## config.mk

```make
export PLATFORM = asap7
export DESIGN_NAME = multicycle_control_fsm_flat
export DESIGN_NICKNAME = d
export VERILOG_FILES = /design/src/rtl/multicycle_control_fsm_if.sv /design/src/rtl/multicycle_control_fsm.sv /design/src/flat_wrapper.sv
export SDC_FILE = /design/constraint.sdc
export NUM_CORES = 1
export LEC_CHECK = 0
export ABC_AREA = 1
export BUFFER_PORTS_ARGS = -buffer_cell BUFx2_ASAP7_75t_R
export CORE_ASPECT_RATIO = 0.6
export CORE_MARGIN = 1.2
export CORE_UTILIZATION = 35
export CORNER = BC
export DETAILED_ROUTE_END_ITERATION = 12
export PLACE_DENSITY = 0.64
export SETUP_SLACK_MARGIN = 10.0
export SLEW_MARGIN = 20
export SYNTH_ARGS = -nofsm -noshare
export SYNTH_HDL_FRONTEND = slang
export SYNTH_SLANG_ARGS = --single-unit
```

## constraint.sdc

```tcl
# times in ps, capacitances in fF
create_clock -name clk -period 160 [get_ports clk]
set_input_delay 32 -clock clk [delete_from_list [all_inputs] [get_ports clk]]
set_output_delay 32 -clock clk [all_outputs]
set_load 1 [all_outputs]
```

## src/rtl/multicycle_control_fsm_if.sv

```systemverilog
// Control/status bundle between the multicycle sequencer (master) and the datapath (slave).
interface multicycle_control_fsm_if;
  logic [31:0] Instr;
  logic        Zero;
  logic        mem_ready;
  logic        PCWrite;
  logic        AdrSrc;
  logic        MemWrite;
  logic        IRWrite;
  logic        RegWrite;
  logic [1:0]  ResultSrc;
  logic [1:0]  ALUSrcA;
  logic [1:0]  ALUSrcB;
  logic [2:0]  ALUControl;
  logic [2:0]  ImmSrc;
  logic        illegal_instr;
  logic [3:0]  state;

  modport master (
    input  Instr, Zero, mem_ready,
    output PCWrite, AdrSrc, MemWrite, IRWrite, RegWrite, ResultSrc, ALUSrcA, ALUSrcB,
           ALUControl, ImmSrc, illegal_instr, state
  );

  modport slave (
    output Instr, Zero, mem_ready,
    input  PCWrite, AdrSrc, MemWrite, IRWrite, RegWrite, ResultSrc, ALUSrcA, ALUSrcB,
           ALUControl, ImmSrc, illegal_instr, state
  );
endinterface

```

## src/rtl/multicycle_control_fsm.sv

```systemverilog
// Moore sequencer for the multicycle RV32I-subset core: walks each instruction through
// fetch/decode/execute/writeback and drives datapath selects, enables and the ALU code.
module multicycle_control_fsm #(
  parameter bit MEM_HANDSHAKE = 1'b1,
  parameter bit SLT_EN        = 1'b1
) (
  input logic                      clk,
  input logic                      reset,
  multicycle_control_fsm_if.master bus
);

  typedef enum logic [3:0] {
    StFetch    = 4'd0,
    StDecode   = 4'd1,
    StMemAdr   = 4'd2,
    StMemRead  = 4'd3,
    StMemWb    = 4'd4,
    StMemWrite = 4'd5,
    StExecR    = 4'd6,
    StExecI    = 4'd7,
    StAluWb    = 4'd8,
    StBeq      = 4'd9,
    StJal      = 4'd10,
    StJalr     = 4'd11,
    StJalrWb   = 4'd12
  } state_e;

  localparam logic [6:0] OpLoad  = 7'b0000011;
  localparam logic [6:0] OpStore = 7'b0100011;
  localparam logic [6:0] OpR     = 7'b0110011;
  localparam logic [6:0] OpI     = 7'b0010011;
  localparam logic [6:0] OpLui   = 7'b0110111;
  localparam logic [6:0] OpBeq   = 7'b1100011;
  localparam logic [6:0] OpJal   = 7'b1101111;
  localparam logic [6:0] OpJalr  = 7'b1100111;

  state_e state_q, state_d;

  logic [6:0] opcode;
  logic [2:0] funct3;
  logic [6:0] funct7;
  logic       ready;
  logic       unused_bits;

  assign opcode      = bus.Instr[6:0];
  assign funct3      = bus.Instr[14:12];
  assign funct7      = bus.Instr[31:25];
  assign ready       = MEM_HANDSHAKE ? bus.mem_ready : 1'b1;
  assign unused_bits = ^{bus.Instr[24:15], bus.Instr[11:7]};

  // R/I-type funct legality is resolved here so illegal encodings never reach execute.
  logic r_legal, i_legal;
  always_comb begin
    r_legal = 1'b0;
    unique case (funct3)
      3'b000:         r_legal = (funct7 == 7'b0000000) || (funct7 == 7'b0100000);
      3'b110, 3'b111: r_legal = (funct7 == 7'b0000000);
      3'b010:         r_legal = SLT_EN && (funct7 == 7'b0000000);
      default:        r_legal = 1'b0;
    endcase
    i_legal = (funct3 == 3'b000) || (funct3 == 3'b110) || (funct3 == 3'b111);
  end

  always_ff @(posedge clk or posedge reset) begin
    if (reset) state_q <= StFetch;
    else       state_q <= state_d;
  end

  logic       pc_update, branch;
  logic       adr_src, mem_write, ir_write, reg_write, illegal;
  logic [1:0] result_src, src_a, src_b;
  logic [2:0] alu_ctrl, imm_src;

  always_comb begin
    state_d    = state_q;
    pc_update  = 1'b0;
    branch     = 1'b0;
    adr_src    = 1'b0;
    mem_write  = 1'b0;
    ir_write   = 1'b0;
    reg_write  = 1'b0;
    illegal    = 1'b0;
    result_src = 2'b00;
    src_a      = 2'b00;
    src_b      = 2'b00;
    alu_ctrl   = 3'b000;
    imm_src    = 3'b000;

    case (state_q)
      StFetch: begin
        src_b      = 2'b10;
        result_src = 2'b10;
        ir_write   = ready;
        pc_update  = ready;
        if (ready) state_d = StDecode;
      end
      StDecode: begin
        src_a   = 2'b01;
        src_b   = 2'b01;
        imm_src = (opcode == OpJal) ? 3'b011 : 3'b010;
        case (opcode)
          OpLoad, OpStore: state_d = StMemAdr;
          OpR:    if (r_legal) state_d = StExecR; else begin state_d = StFetch; illegal = 1'b1; end
          OpI:    if (i_legal) state_d = StExecI; else begin state_d = StFetch; illegal = 1'b1; end
          OpLui:  state_d = StExecI;
          OpBeq:  state_d = StBeq;
          OpJal:  state_d = StJal;
          OpJalr: state_d = StJalr;
          default: begin
            state_d = StFetch;
            illegal = 1'b1;
          end
        endcase
      end
      StMemAdr: begin
        src_a   = 2'b10;
        src_b   = 2'b01;
        imm_src = (opcode == OpStore) ? 3'b001 : 3'b000;
        state_d = (opcode == OpStore) ? StMemWrite : StMemRead;
      end
      StMemRead: begin
        adr_src = 1'b1;
        if (ready) state_d = StMemWb;
      end
      StMemWb: begin
        result_src = 2'b01;
        reg_write  = 1'b1;
        state_d    = StFetch;
      end
      StMemWrite: begin
        adr_src   = 1'b1;
        mem_write = 1'b1;
        if (ready) state_d = StFetch;
      end
      StExecR: begin
        src_a = 2'b10;
        case (funct3)
          3'b000:  alu_ctrl = (funct7 == 7'b0100000) ? 3'b001 : 3'b000;
          3'b110:  alu_ctrl = 3'b011;
          3'b111:  alu_ctrl = 3'b010;
          3'b010:  alu_ctrl = 3'b101;
          default: alu_ctrl = 3'b000;
        endcase
        state_d = StAluWb;
      end
      StExecI: begin
        src_a = 2'b10;
        src_b = 2'b01;
        if (opcode == OpLui) begin
          imm_src  = 3'b100;
          alu_ctrl = 3'b100;
        end else begin
          case (funct3)
            3'b110:  alu_ctrl = 3'b011;
            3'b111:  alu_ctrl = 3'b010;
            default: alu_ctrl = 3'b000;
          endcase
        end
        state_d = StAluWb;
      end
      StAluWb: begin
        reg_write = 1'b1;
        state_d   = StFetch;
      end
      StBeq: begin
        src_a    = 2'b10;
        alu_ctrl = 3'b001;
        branch   = 1'b1;
        state_d  = StFetch;
      end
      StJal: begin
        // PC <= target latched in ALUOut during decode; OldPC+4 rides to ALUWB.
        src_a     = 2'b01;
        src_b     = 2'b10;
        pc_update = 1'b1;
        state_d   = StAluWb;
      end
      StJalr: begin
        src_a      = 2'b10;
        src_b      = 2'b01;
        result_src = 2'b10;
        pc_update  = 1'b1;
        state_d    = StJalrWb;
      end
      StJalrWb: begin
        src_a      = 2'b01;
        src_b      = 2'b10;
        result_src = 2'b10;
        reg_write  = 1'b1;
        state_d    = StFetch;
      end
      default: state_d = StFetch;
    endcase
  end

  // Reset forces every output low so an aborted access issues no further strobes.
  always_comb begin
    bus.PCWrite       = ~reset & (pc_update | (branch & bus.Zero));
    bus.AdrSrc        = ~reset & adr_src;
    bus.MemWrite      = ~reset & mem_write;
    bus.IRWrite       = ~reset & ir_write;
    bus.RegWrite      = ~reset & reg_write;
    bus.illegal_instr = ~reset & illegal;
    bus.ResultSrc     = reset ? 2'b00 : result_src;
    bus.ALUSrcA       = reset ? 2'b00 : src_a;
    bus.ALUSrcB       = reset ? 2'b00 : src_b;
    bus.ALUControl    = reset ? 3'b000 : alu_ctrl;
    bus.ImmSrc        = reset ? 3'b000 : imm_src;
    bus.state         = reset ? 4'd0 : state_q;
  end

endmodule

```

## src/flat_wrapper.sv

```systemverilog
// flat-port wrapper written by rule: the top's interface ports become plain ports
module multicycle_control_fsm_flat 
#(
  parameter bit MEM_HANDSHAKE = 1'b1,
  parameter bit SLT_EN        = 1'b1
)
  (clk, reset, bus_Instr, bus_Zero, bus_mem_ready, bus_PCWrite, bus_AdrSrc, bus_MemWrite, bus_IRWrite, bus_RegWrite, bus_ResultSrc, bus_ALUSrcA, bus_ALUSrcB, bus_ALUControl, bus_ImmSrc, bus_illegal_instr, bus_state);
  multicycle_control_fsm_if bus_i ();
  input logic clk;
  input logic reset;
  input wire logic [$bits(bus_i.Instr)-1:0] bus_Instr;
  input wire logic [$bits(bus_i.Zero)-1:0] bus_Zero;
  input wire logic [$bits(bus_i.mem_ready)-1:0] bus_mem_ready;
  output wire logic [$bits(bus_i.PCWrite)-1:0] bus_PCWrite;
  output wire logic [$bits(bus_i.AdrSrc)-1:0] bus_AdrSrc;
  output wire logic [$bits(bus_i.MemWrite)-1:0] bus_MemWrite;
  output wire logic [$bits(bus_i.IRWrite)-1:0] bus_IRWrite;
  output wire logic [$bits(bus_i.RegWrite)-1:0] bus_RegWrite;
  output wire logic [$bits(bus_i.ResultSrc)-1:0] bus_ResultSrc;
  output wire logic [$bits(bus_i.ALUSrcA)-1:0] bus_ALUSrcA;
  output wire logic [$bits(bus_i.ALUSrcB)-1:0] bus_ALUSrcB;
  output wire logic [$bits(bus_i.ALUControl)-1:0] bus_ALUControl;
  output wire logic [$bits(bus_i.ImmSrc)-1:0] bus_ImmSrc;
  output wire logic [$bits(bus_i.illegal_instr)-1:0] bus_illegal_instr;
  output wire logic [$bits(bus_i.state)-1:0] bus_state;
  assign bus_i.Instr = bus_Instr;
  assign bus_i.Zero = bus_Zero;
  assign bus_i.mem_ready = bus_mem_ready;
  assign bus_PCWrite = bus_i.PCWrite;
  assign bus_AdrSrc = bus_i.AdrSrc;
  assign bus_MemWrite = bus_i.MemWrite;
  assign bus_IRWrite = bus_i.IRWrite;
  assign bus_RegWrite = bus_i.RegWrite;
  assign bus_ResultSrc = bus_i.ResultSrc;
  assign bus_ALUSrcA = bus_i.ALUSrcA;
  assign bus_ALUSrcB = bus_i.ALUSrcB;
  assign bus_ALUControl = bus_i.ALUControl;
  assign bus_ImmSrc = bus_i.ImmSrc;
  assign bus_illegal_instr = bus_i.illegal_instr;
  assign bus_state = bus_i.state;
  multicycle_control_fsm #(.MEM_HANDSHAKE(MEM_HANDSHAKE), .SLT_EN(SLT_EN)) u_core (.clk(clk), .reset(reset), .bus(bus_i));
endmodule
```

==> Yosys cells after proc, flatten, opt, wreduce, memory -nomap -nowiden <==
Cells that the tools add are included.
{ "classes": {"n_bitwise": 9, "order_cmp": 0, "multipliers": 0, "eq_ne": 27, "muxes": 37, "shifts": 0, "add_sub_neg": 0, "div_mod_pow": 0, "reduce_logical": 19} }
{ "ops": {"columns": ["op", "n"], "rows": [
  ["$pmux 4 s7", 2],
  ["$eq 7x6->1 const B", 4],
  ["$eq 7x7->1 const B", 3],
  ["$mux 3", 7],
  ["$eq 4x4->1 const B", 5],
  ["$pmux 3 s3", 2],
  ["$reduce_or 3->1", 6],
  ["$eq 4x3->1 const B", 4],
  ["$mux 4", 4],
  ["$pmux 2 s2", 4],
  ["$pmux 3 s4", 1],
  ["$mux 1", 11],
  ["$eq 4x2->1 const B", 2],
  ["$and 1x1->1", 7],
  ["$eq 7x2->1 const B", 1],
  ["$eq 7x5->1 const B", 1],
  ["$logic_not 7->1", 1],
  ["$eq 3x3->1 const B", 2],
  ["$mux 2", 3],
  ["$ne 2x2->1 const B", 3],
  ["$reduce_or 2->1", 3],
  ["$reduce_or 6->1", 1],
  ["$reduce_or 5->1", 1],
  ["$eq 4x1->1 const B", 1],
  ["10 further kinds", 13]
]} }
{ "word_totals": {"mem_bits_rw": 0, "mem_count": 0, "latch_bits": 0, "elab_cells": 93, "out_inout_bits": 22, "romBits": 0, "ff_bits": 4} }

==> Longest topological paths before layout <==
Gate-level depths: netlist of run 1.
{ "logic_depth": {"word_depth": 7, "depth_mapped": 9} }

==> Worst setup path before layout of run 1 <==
Ideal clock, no wire load.
{ "synth_timing": {"path_type": "reg2out", "startpoint": "reg u_core.state_q[2]", "endpoint": "out bus_ALUControl[1]", "path_stages_with_launch": 6, "path_slack_ps": -19.5, "arrival_time_ps": 147.5, "path_cell_list": "DFFASRHQNx1 > INVx2 > NAND2x2 > NOR2x1 > OA211x2 > AND2x2"} }
{ "synth_via": {"elab_chain_len": 3, "elab_cells_between_ends": 5} }
{ "synth_lines": {"columns": ["item", "line", "source"], "rows": [
  ["from (decl)", "multicycle_control_fsm.sv:37", "state_e state_q, state_d;"],
  ["from (signal assigned)", "multicycle_control_fsm.sv:65", "if (reset) state_q <= StFetch;"],
  ["from (signal assigned)", "multicycle_control_fsm.sv:66", "else state_q <= state_d;"],
  ["$eq 4x4->1 or $eq 4x3->1 (tied branches)", "multicycle_control_fsm.sv:89", "case (state_q)"],
  ["$pmux 3 s3 (*)", "multicycle_control_fsm.sv:89", null],
  ["$mux 3 (*)", "multicycle_control_fsm.sv:207", "bus.ALUControl = reset ? 3'b000 : alu_ctrl;"],
  ["to (decl)", "flat_wrapper.sv:22", "output wire logic [$bits(bus_i.ALUControl)-1:0] bus_ALUControl;"]
]} }
Every way passes the cells marked *; elsewhere a longest branch is shown, timed or not.

==> Final worst setup path of run 1 <==
{ "layout_timing": {"startpoint": "reg u_core.state_q[2]", "endpoint": "out bus_ALUSrcA[0]"} }
{ "layout_via": {"elab_chain_len": 4, "elab_cells_between_ends": 12} }
{ "layout_lines": {"columns": ["item", "line", "source"], "rows": [
  ["$eq 4x4->1 (tied with other cells)", "multicycle_control_fsm.sv:89", null],
  ["$reduce_or 5->1 (no line) or $reduce_or 3->1 (tied branches)", null, null],
  ["$pmux 2 s2 (*)", "multicycle_control_fsm.sv:89", null],
  ["$mux 2 (*)", "multicycle_control_fsm.sv:205", "bus.ALUSrcA = reset ? 2'b00 : src_a;"],
  ["to (decl)", "flat_wrapper.sv:20", "output wire logic [$bits(bus_i.ALUSrcA)-1:0] bus_ALUSrcA;"]
]} }
Marked as above.

==> qor.csv, run 1 <==
metric,value,unit
cp-endpoint,bus_ALUSrcA[0],
overflow,0,
setup_violations,22,
ys_types,32,
violations,negative setup slack,
regMostFlops,u_core.state_q,
worstMarginPinSlew,41.0,ps
reg_top3,u_core.state_q: 4 flops,
fmax,4720,MHz
p_leak,19.3,nW
layout_min_cycle_time,212,ps
clockBufferDepth,2,
drv_cap,0,
wirelength,407,µm
r2r_end,u_core.state_q[1],
path_clk_slew,7,ps
drtIter0Drc,17,
clkPwrFrac,5.3,%
coreArea,41.5,µm²
path_cells,INVx3 > BUFx6f > NOR2x2 > AND3x1 > INVx1 > OAI21x1 > AO21x1 > BUFx3,
cp-start-kind,flop,
first_global_vias,1653,
n_antenna_cell,0,
rrSetupSlack,-30,ps
fp.dieW,11.0,µm
slew_headroom,87.2,%
crit_path_end_kind,primary output,
synth.most_common_cell,NOR2x1,
grt_max_degree,9,
timing.critical_path.from,u_core.state_q[2],
peakVddDrop,10600,µV
start_util,37.5,%
ff2ff_path_depth,9,
grt_pass1_wl,709,µm
synth-seq-cells,4,
powerDensity,28500,mW/mm²
io_pins,58,
rr_startpoint,u_core.state_q[2],
clock_sinks,4,
place_congestion,0.548,
status,"complete, but fails checks",
numCtsBuffers,3,
skew,1.16,ps
dr_total_vias,1659,
synth_cells,149,
fill_cells,219,
crit_arrival,180,ps
via_per_inst,5.68,
fin_util,63.5,%
drt_pre_antenna_iters,2,
postSynthAreaPerCell,0.104,µm²
fin_ws,-52.0,ps
power.switching,317,µW
drive_gt1_share,55.9,%
nNetsFinal,294,
intPower,432,µW
die_h,7.56,µm
rows,18,
drtAntennaViolNets,0,
crit_fanout,4,
yosys.area.top_type,NOR2x1,
criticalPathCategory,reg2out,
root_buffer,BUFx2,
path_buf_inv,4,
largest_reg_flops,4,
yosys-top-cells-area,"NOR2x1 16%, AOI21x1 12%, DFFASRHQNx1 9.7%, NAND2x1 9.6%, OAI21x1 6.0%",
async_flop_share,100,%
dieArea,83.2,µm²
crit_family,flip-flops,
grtUsageTotal,6.18,%
grt_setup_unrepaired,true,
pre_cts_slack,-27.2,ps
worstSkewPairLatency,25,ps
cts_tree,built,
p_comb_share,87.0,%
critical_path_required,128,ps
h-tree-depth,1,
yosys_most_used_dff,DFFASRHQNx1,
ys_top_cells_by_count,"28 x NOR2x1, 17 x NAND2x1, 16 x AOI21x1, 16 x INVx1, 9 x AND3x1",
finalHoldViolCount,0,
yosysWarnings,1,
syn_area,15.6,µm²
wire_per_inst,1.39,µm
crit_slowest_cell,DFFASRHQNx1,
drc,0,
p_sw_share,42.3,%
post-route-period-util,132,%
synth_top_area_share,15.7,%
areaGrowthSynthToFinish,69.3,%
min_path_type,in2reg,
slowest_delay,54,ps
cp_num_cells,8,
drv_slew,0,
seq_area_frac_synth,9.75,%
portBuffers,42,
power_frac_seq,7.7,%
cts_hold_buf,0,
dp_hpwl,355,µm
-- kinds of logic after synthesis --
logic type             count (synthesis)  synth area share [%]
AND/OR/NAND/NOR                       79                  49.9
AO/OA/AOI/OAI                         37                  26.5
buffers and inverters                 28                  13.6
flip-flops                             4                  9.75
other                                  1                 0.281
-- placed cells by master, fill, tap and decap left out --
cell type     n
INVx3         2
NAND2x1      15
BUFx6f       13
CKINVDCx16    1
OA211x2       1
AND2x4        1
AO21x1        7
BUFx3        69
OR5x1         1
AND4x1        1
NAND3x1       2
AND2x2        6
OR2x2         2
INVx4         2
AOI21x1      16
OR2x6         1
BUFx2        25
AO22x1        1
NOR2x1       27
NAND2x2       7
AND4x2        1
AO32x1        1
INVx2         5
OAI22x1       1
INVx1        14
OR4x1         1
AND5x1        1
OR4x2         1
OAI21x1       8
NOR2x2        3
OA21x2        2
BUFx4f        1
TIEHIx1       4
AND3x1        9
DFFASRHQNx1   4
-- what timing repair did --
| action | CTS | global route |
|---|---|---|
| setup endpoints to repair | 25 | 26 |
| gates resized for setup | 29 | 3 |
| hold endpoints to repair | 0 | 0 |
| setup buffers | 8 | 4 |
| pin swaps | 21 | 12 |
-- metrics by stage --
step / std cells / setup TNS (ps) / power, mW / area (µm²) / hold slack, ps
3_3_place_gp: 279 / -357 / 0.596 / 24.5 / 65.4
4_1_cts: 289 / -876 / 0.742 / 26.0 / 39.3
2_1_floorplan: 152 / -89.3 / 0.364 / 15.8 / 29.6
5_1_grt: 292 / -1015 / 0.781 / 26.3 / 42.6
6_report: 292 / -896 / 0.749 / 26.3 / 40.4
3_5_place_dp: 279 / -380 / 0.601 / 24.5 / 66.1
-- power by group through the flow --
stage | Sequential (mW) | Clock [mW] | Combinational, mW
after floorplan | 0.0544 | 0 | 0.310
after global placement | 0.0580 | 0 | 0.538
after detailed placement | 0.0582 | 0 | 0.543
after CTS | 0.0579 | 0.0401 | 0.644
after global routing | 0.0582 | 0.0418 | 0.681
final | 0.0578 | 0.0394 | 0.652
-- worst register-to-register path: cells and delay by family (launching register included) --
| kind | cells | stage delay, ps |
|---|---|---|
| buffers and inverters | 4 | 62 |
| flip-flops | 1 | 54 |
| AND/OR/NAND/NOR | 3 | 33 |
| AO/OA/AOI/OAI | 2 | 26 |
-- routing by layer --
layer	track usage, %	vias up	share of wire, %	routed length, µm
M1	-	695	-	-
M2	14.5	834	41	165
M3	11.9	105	45	184
M4	1.09	25	8.1	33
M5	2.59	0	5.9	24
M6	0	0	0	0
M7	0	-	0	0
-- worst min-delay path by stage --
stage                   endpoint  slack (ps)     startpoint  depth (start not counted)
5_1_grt        u_core.state_q[2]          43  bus_mem_ready                          5
6_report       u_core.state_q[2]          40  bus_mem_ready                          5
3_3_place_gp   u_core.state_q[0]          65  bus_mem_ready                          5
4_1_cts        u_core.state_q[2]          39  bus_mem_ready                          5
3_5_place_dp   u_core.state_q[0]          66  bus_mem_ready                          5
2_1_floorplan  u_core.state_q[0]          30          reset                          1
-- cell type report --
cell class,count,area (µm²),share of cell area (%)
well taps,36,1.05,3.99
flip-flops and latches,4,1.52,5.76
clock buffers,3,0.219,0.831
inverters,24,1.66,6.31
multi-input cells,116,12.1,45.8
tie cells,4,0.175,0.664
repair buffers,105,9.65,36.7
(Power assumes the default switching activity.)
==> run 2, diff against run 1 <==
--- a/config.mk
+++ b/config.mk
@@ -7,12 +7,14 @@
 export LEC_CHECK = 0
 export ABC_AREA = 1
 export BUFFER_PORTS_ARGS = -buffer_cell BUFx2_ASAP7_75t_R
+export CELL_PAD_IN_SITES_DETAIL_PLACEMENT = 0
+export CELL_PAD_IN_SITES_GLOBAL_PLACEMENT = 1
 export CORE_ASPECT_RATIO = 0.6
 export CORE_MARGIN = 1.2
-export CORE_UTILIZATION = 35
+export CORE_UTILIZATION = 31
 export CORNER = BC
 export DETAILED_ROUTE_END_ITERATION = 12
-export PLACE_DENSITY = 0.64
+export PLACE_DENSITY = 0.76
 export SETUP_SLACK_MARGIN = 10.0
 export SLEW_MARGIN = 20
 export SYNTH_ARGS = -nofsm -noshare
==> qor.csv, run 2 (synthesis results as in run 1) <==
metric,value,unit
fin_util,56.3,%
drt_pre_antenna_iters,3,
fill_cells,280,
r2r_end,u_core.state_q[2],
clock_sinks,4,
via_per_inst,5.49,
die_h,7.89,µm
critical_path_required,128,ps
regMostFlops,u_core.state_q,
final_common_cell,BUFx3,
dieArea,91.1,µm²
violations,negative setup slack,
crit_arrival,179,ps
min-delay-start,bus_mem_ready,
h-tree-depth,1,
intPower,407,µW
crit_path_end_kind,primary output,
clkPwrFrac,5.4,%
largest_reg_flops,4,
place_congestion,0.589,
fp.dieW,11.5,µm
wire_per_inst,1.35,µm
criticalPathCategory,reg2out,
crit_fanout,6,
setup_violations,23,
layout_min_cycle_time,211,ps
slowest_delay,55,ps
path_buf_inv,3,
root_buffer,BUFx2,
coreArea,46.5,µm²
rows,19,
grt_setup_unrepaired,true,
power_frac_seq,8.1,%
power.switching,307,µW
post-route-period-util,132,%
drive_gt1_share,55.2,%
grt_max_degree,9,
numCtsBuffers,3,
cts_hold_buf,0,
nNetsFinal,290,
drc,0,
worstSkewPairLatency,25,ps
peakVddDrop,9750,µV
drv_cap,0,
status,"complete, but fails checks",
fin_area,26.2,µm²
drv_slew,0,
skew,1.08,ps
drtIter0Drc,19,
dr_total_vias,1591,
overflow,0,
grtUsageTotal,5.52,%
hold_ws,39.4,ps
p_sw_share,43.0,%
power,714,µW
areaGrowthSynthToFinish,68.5,%
min_to,u_core.state_q[2],
crit_slowest_cell,DFFASRHQNx1,
first_global_vias,1565,
fmax,4730,MHz
drtAntennaViolNets,0,
worst_hold_path.num_cells,5,
powerDensity,27300,mW/mm²
ff2ff_path_depth,9,
finalHoldViolCount,0,
p_leak,19.6,nW
p_comb_share,86.4,%
fin_ws,-51.4,ps
path_clk_slew,7,ps
place_area,24.3,µm²
cp-start-kind,flop,
grt_pass1_wl,678,µm
path_cells,INVx3 > NAND2x2 > BUFx6f > OR5x1 > AOI21x1 > BUFx3,
start_util,33.4,%
crit_family,flip-flops,
cts_tree,built,
wirelength,392,µm
dp_hpwl,351,µm
reg_top3,u_core.state_q: 4 flops,
rr_startpoint,u_core.state_q[2],
portBuffers,42,
slew_headroom,87.1,%
worstMarginPinSlew,41.3,ps
cp_num_cells,6,
n_antenna_cell,0,
most-common-layout-cells,"67 x BUFx3, 28 x NOR2x1, 23 x BUFx2, 16 x AOI21x1",
rrSetupSlack,-31,ps
min_path_type,in2reg,
io_pins,58,
clockBufferDepth,2,
run 2: area by class of cell:
class,count,area [µm²],area share [%]
multi-input cells,116,12.1,46.0
repair buffers,101,9.48,36.2
inverters,24,1.66,6.34
flip-flops and latches,4,1.52,5.78
well taps,38,1.11,4.23
clock buffers,3,0.219,0.834
tie cells,4,0.175,0.667
run 2: worst max path at each step:
stage                 startpoint           endpoint  slack [ps]
2_1_floorplan  u_core.state_q[2]  bus_ALUControl[1]         -17
3_3_place_gp   u_core.state_q[2]     bus_ALUSrcB[0]         -25
3_5_place_dp   u_core.state_q[2]     bus_ALUSrcB[0]         -26
4_1_cts        u_core.state_q[2]  bus_ALUControl[2]         -51
5_1_grt        u_core.state_q[2]     bus_ALUSrcA[1]         -58
6_report       u_core.state_q[2]  bus_ALUControl[2]         -51
run 2: repair_timing:
item,CTS,global route
pin swaps,21,9
gates cloned,0,0
setup buffers,7,0
endpoints found under the setup margin,25,26
resized for setup,33,4
run 2: power by group through the flow:
| stage | sequential [mW] | clock, mW | combinational [mW] |
|---|---|---|---|
| after floorplan | 0.0544 | 0 | 0.310 |
| after global routing | 0.0589 | 0.0418 | 0.646 |
| after detailed placement | 0.0587 | 0 | 0.528 |
| final | 0.0580 | 0.0389 | 0.617 |
| after CTS | 0.0584 | 0.0394 | 0.616 |
| after global placement | 0.0584 | 0 | 0.526 |
run 2: through the flow:
step	setup WS, ps	setup TNS [ps]	std cells
final	-51.4	-887	290
after global routing	-57.8	-1037	290
after CTS	-51.4	-889	290
after detailed placement	-26.4	-385	280
after global placement	-25.1	-368	280
after floorplan	-17.4	-89.3	152
run 2: routing by layer:
| metal | GRT usage (%) | routed length, µm | vias up |
|---|---|---|---|
| M1 | - | - | 688 |
| M2 | 13.7 | 172 | 797 |
| M3 | 10.6 | 168 | 83 |
| M4 | 0.959 | 35 | 23 |
| M5 | 1.25 | 15 | 0 |
| M6 | 0 | 0 | 0 |
| M7 | 0 | 0 | - |
run 2: worst register-to-register path: stages, from the launching register on:
cell	delay, ps
DFFASRHQNx1	54
NAND2x2	17
BUFx6f	18
BUFx6f	12
OAI22x1	12
BUFx3	16
OAI21x1	16
NAND2x1	14
NOR2x1	9
AOI21x1	9
==> run 3, diff against run 2 <==
--- a/config.mk
+++ b/config.mk
@@ -14,7 +14,8 @@
 export CORE_UTILIZATION = 31
 export CORNER = BC
 export DETAILED_ROUTE_END_ITERATION = 12
-export PLACE_DENSITY = 0.76
+export PLACE_DENSITY_LB_ADDON = 0.05
+export REMOVE_ABC_BUFFERS = 1
 export SETUP_SLACK_MARGIN = 10.0
 export SLEW_MARGIN = 20
 export SYNTH_ARGS = -nofsm -noshare
==> qor.csv, run 3 (synthesis results as in run 1) <==
metric,value,unit
status,"complete, but fails checks",
violations,negative setup slack,
start_util,33.4,%
p_sw_share,43.1,%
rr_startpoint,u_core.state_q[1],
fill_cells,287,
cts_tree,built,
power.switching,320,µW
drt_pre_antenna_iters,3,
drv_cap,0,
fmax,4750,MHz
worst_hold_path.num_cells,5,
slew_headroom,88.6,%
critical_path_required,128,ps
intPower,423,µW
place_area,24.2,µm²
worstMarginPinSlew,36.4,ps
p_comb_share,87.4,%
rows,19,
setup_violations,24,
via_per_inst,5.62,
dp_hpwl,367,µm
wirelength,410,µm
fp.dieW,11.5,µm
cp-start-kind,flop,
ff2ff_path_depth,10,
numCtsBuffers,3,
drc,0,
post-route-period-util,132,%
powerDensity,27600,mW/mm²
clockBufferDepth,2,
areaGrowthSynthToFinish,73.5,%
skew,0.694,ps
n_antenna_cell,0,
wire_per_inst,1.39,µm
fin_cells,295,
most-common-layout-cells,"68 x BUFx3, 26 x NOR2x1, 25 x BUFx2, 16 x AOI21x1, 16 x BUFx6f",
io_pins,58,
finalHoldViolCount,0,
die_h,7.89,µm
crit_path_end_kind,primary output,
min_path_type,in2reg,
first_global_vias,1600,
cts_hold_buf,0,
peakVddDrop,9240,µV
regMostFlops,u_core.state_q,
p_leak,20.5,nW
coreArea,46.5,µm²
worstSkewPairLatency,25,ps
drtIter0Drc,2,
min-delay-start,bus_mem_ready,
criticalPathCategory,reg2out,
clkPwrFrac,5.3,%
r2r_end,u_core.state_q[1],
drive_gt1_share,58.0,%
fin_area,27.0,µm²
min_to,u_core.state_q[2],
drtAntennaViolNets,0,
root_buffer,BUFx2,
portBuffers,42,
reg_top3,u_core.state_q: 4 flops,
rrSetupSlack,-34,ps
h-tree-depth,1,
power,744,µW
power_frac_seq,7.3,%
place_congestion,0.535,
grt_setup_unrepaired,true,
dieArea,91.1,µm²
grt_max_degree,13,
grtUsageTotal,5.73,%
crit_arrival,179,ps
final_common_cell,BUFx3,
layout_min_cycle_time,211,ps
pre_cts_slack,-29.9,ps
nNetsFinal,295,
grt_pass1_wl,696,µm
fin_ws,-50.5,ps
largest_reg_flops,4,
place_inst,279,
clock_sinks,4,
overflow,0,
dr_total_vias,1659,
hold_ws,39.4,ps
timing.critical_path.from,u_core.state_q[2],
drv_slew,0,
path_clk_slew,7,ps
crit_fanout,4,
==> run 3: changes by cell type in the layout (fill, tap and decap cells not counted), moves of 2 or more <==
cell,before,now
BUFx6f,13,16
INVx2,5,7
NOR2x1,28,26
BUFx2,23,25
INVx3,2,0
NOR2x2,2,4
==> run 3: layout make-up <==
cell class | count | area [µm²] | share of cell area, %
inverter | 24 | 1.68 | 6.21
multi-input combinational | 116 | 12.4 | 46.0
sequential | 4 | 1.52 | 5.62
timing repair buffer | 106 | 9.89 | 36.6
tie | 4 | 0.175 | 0.648
clock buffer | 3 | 0.219 | 0.810
tap | 38 | 1.11 | 4.11
==> run 3: power by group through the flow <==
| stage | Combinational [mW] | Sequential, mW | Clock [mW] |
|---|---|---|---|
| floorplan | 0.271 | 0.0679 | 0 |
| global placement | 0.540 | 0.0574 | 0 |
| detailed placement | 0.544 | 0.0574 | 0 |
| CTS | 0.621 | 0.0532 | 0.0399 |
| global route | 0.679 | 0.0551 | 0.0426 |
| finish | 0.650 | 0.0544 | 0.0393 |
==> run 3: how the worst max path moves through the flow <==
stage                              endpoint  slack, ps
after floorplan               bus_ImmSrc[0]        -50
after global placement        bus_ImmSrc[0]        -28
after detailed placement     bus_ALUSrcB[1]        -30
after CTS                    bus_ALUSrcB[0]        -51
after global routing      bus_ALUControl[2]        -58
final                        bus_ALUSrcB[0]        -51
==> run 3: per-stage QoR <==
| step | utilization [%] | TNS, ps |
|---|---|---|
| after floorplan | - | -543 |
| after global placement | 52.0 | -446 |
| after detailed placement | 52.0 | -464 |
| after CTS | 56.2 | -889 |
| after global routing | 58.0 | -1047 |
| final | 58.0 | -887 |
==> run 3: critical path, stage by stage, from the launching register on <==
cell and delay [ps]:
DFFASRHQNx1 44, BUFx3 19, NAND2x2 12, BUFx3 18, AND3x1 22, NAND2x1 12
AOI21x1 10, BUFx2 15
==> run 3: metal layers <==
metal	vias up	share of wire (%)	wire [µm]	track usage, %
M7	-	0	0	0
M6	0	0	0	0
M5	0	6.6	27	1.88
M4	35	6.1	25	1.09
M3	72	42	171	10.8
M2	855	45	186	14.0
M1	697	-	-	-
==> run 3: what timing repair did <==
action,CTS,global route
setup buffers,11,3
pin swaps,17,11
cloned,0,0
setup endpoints to repair,26,26
resized for setup,34,8
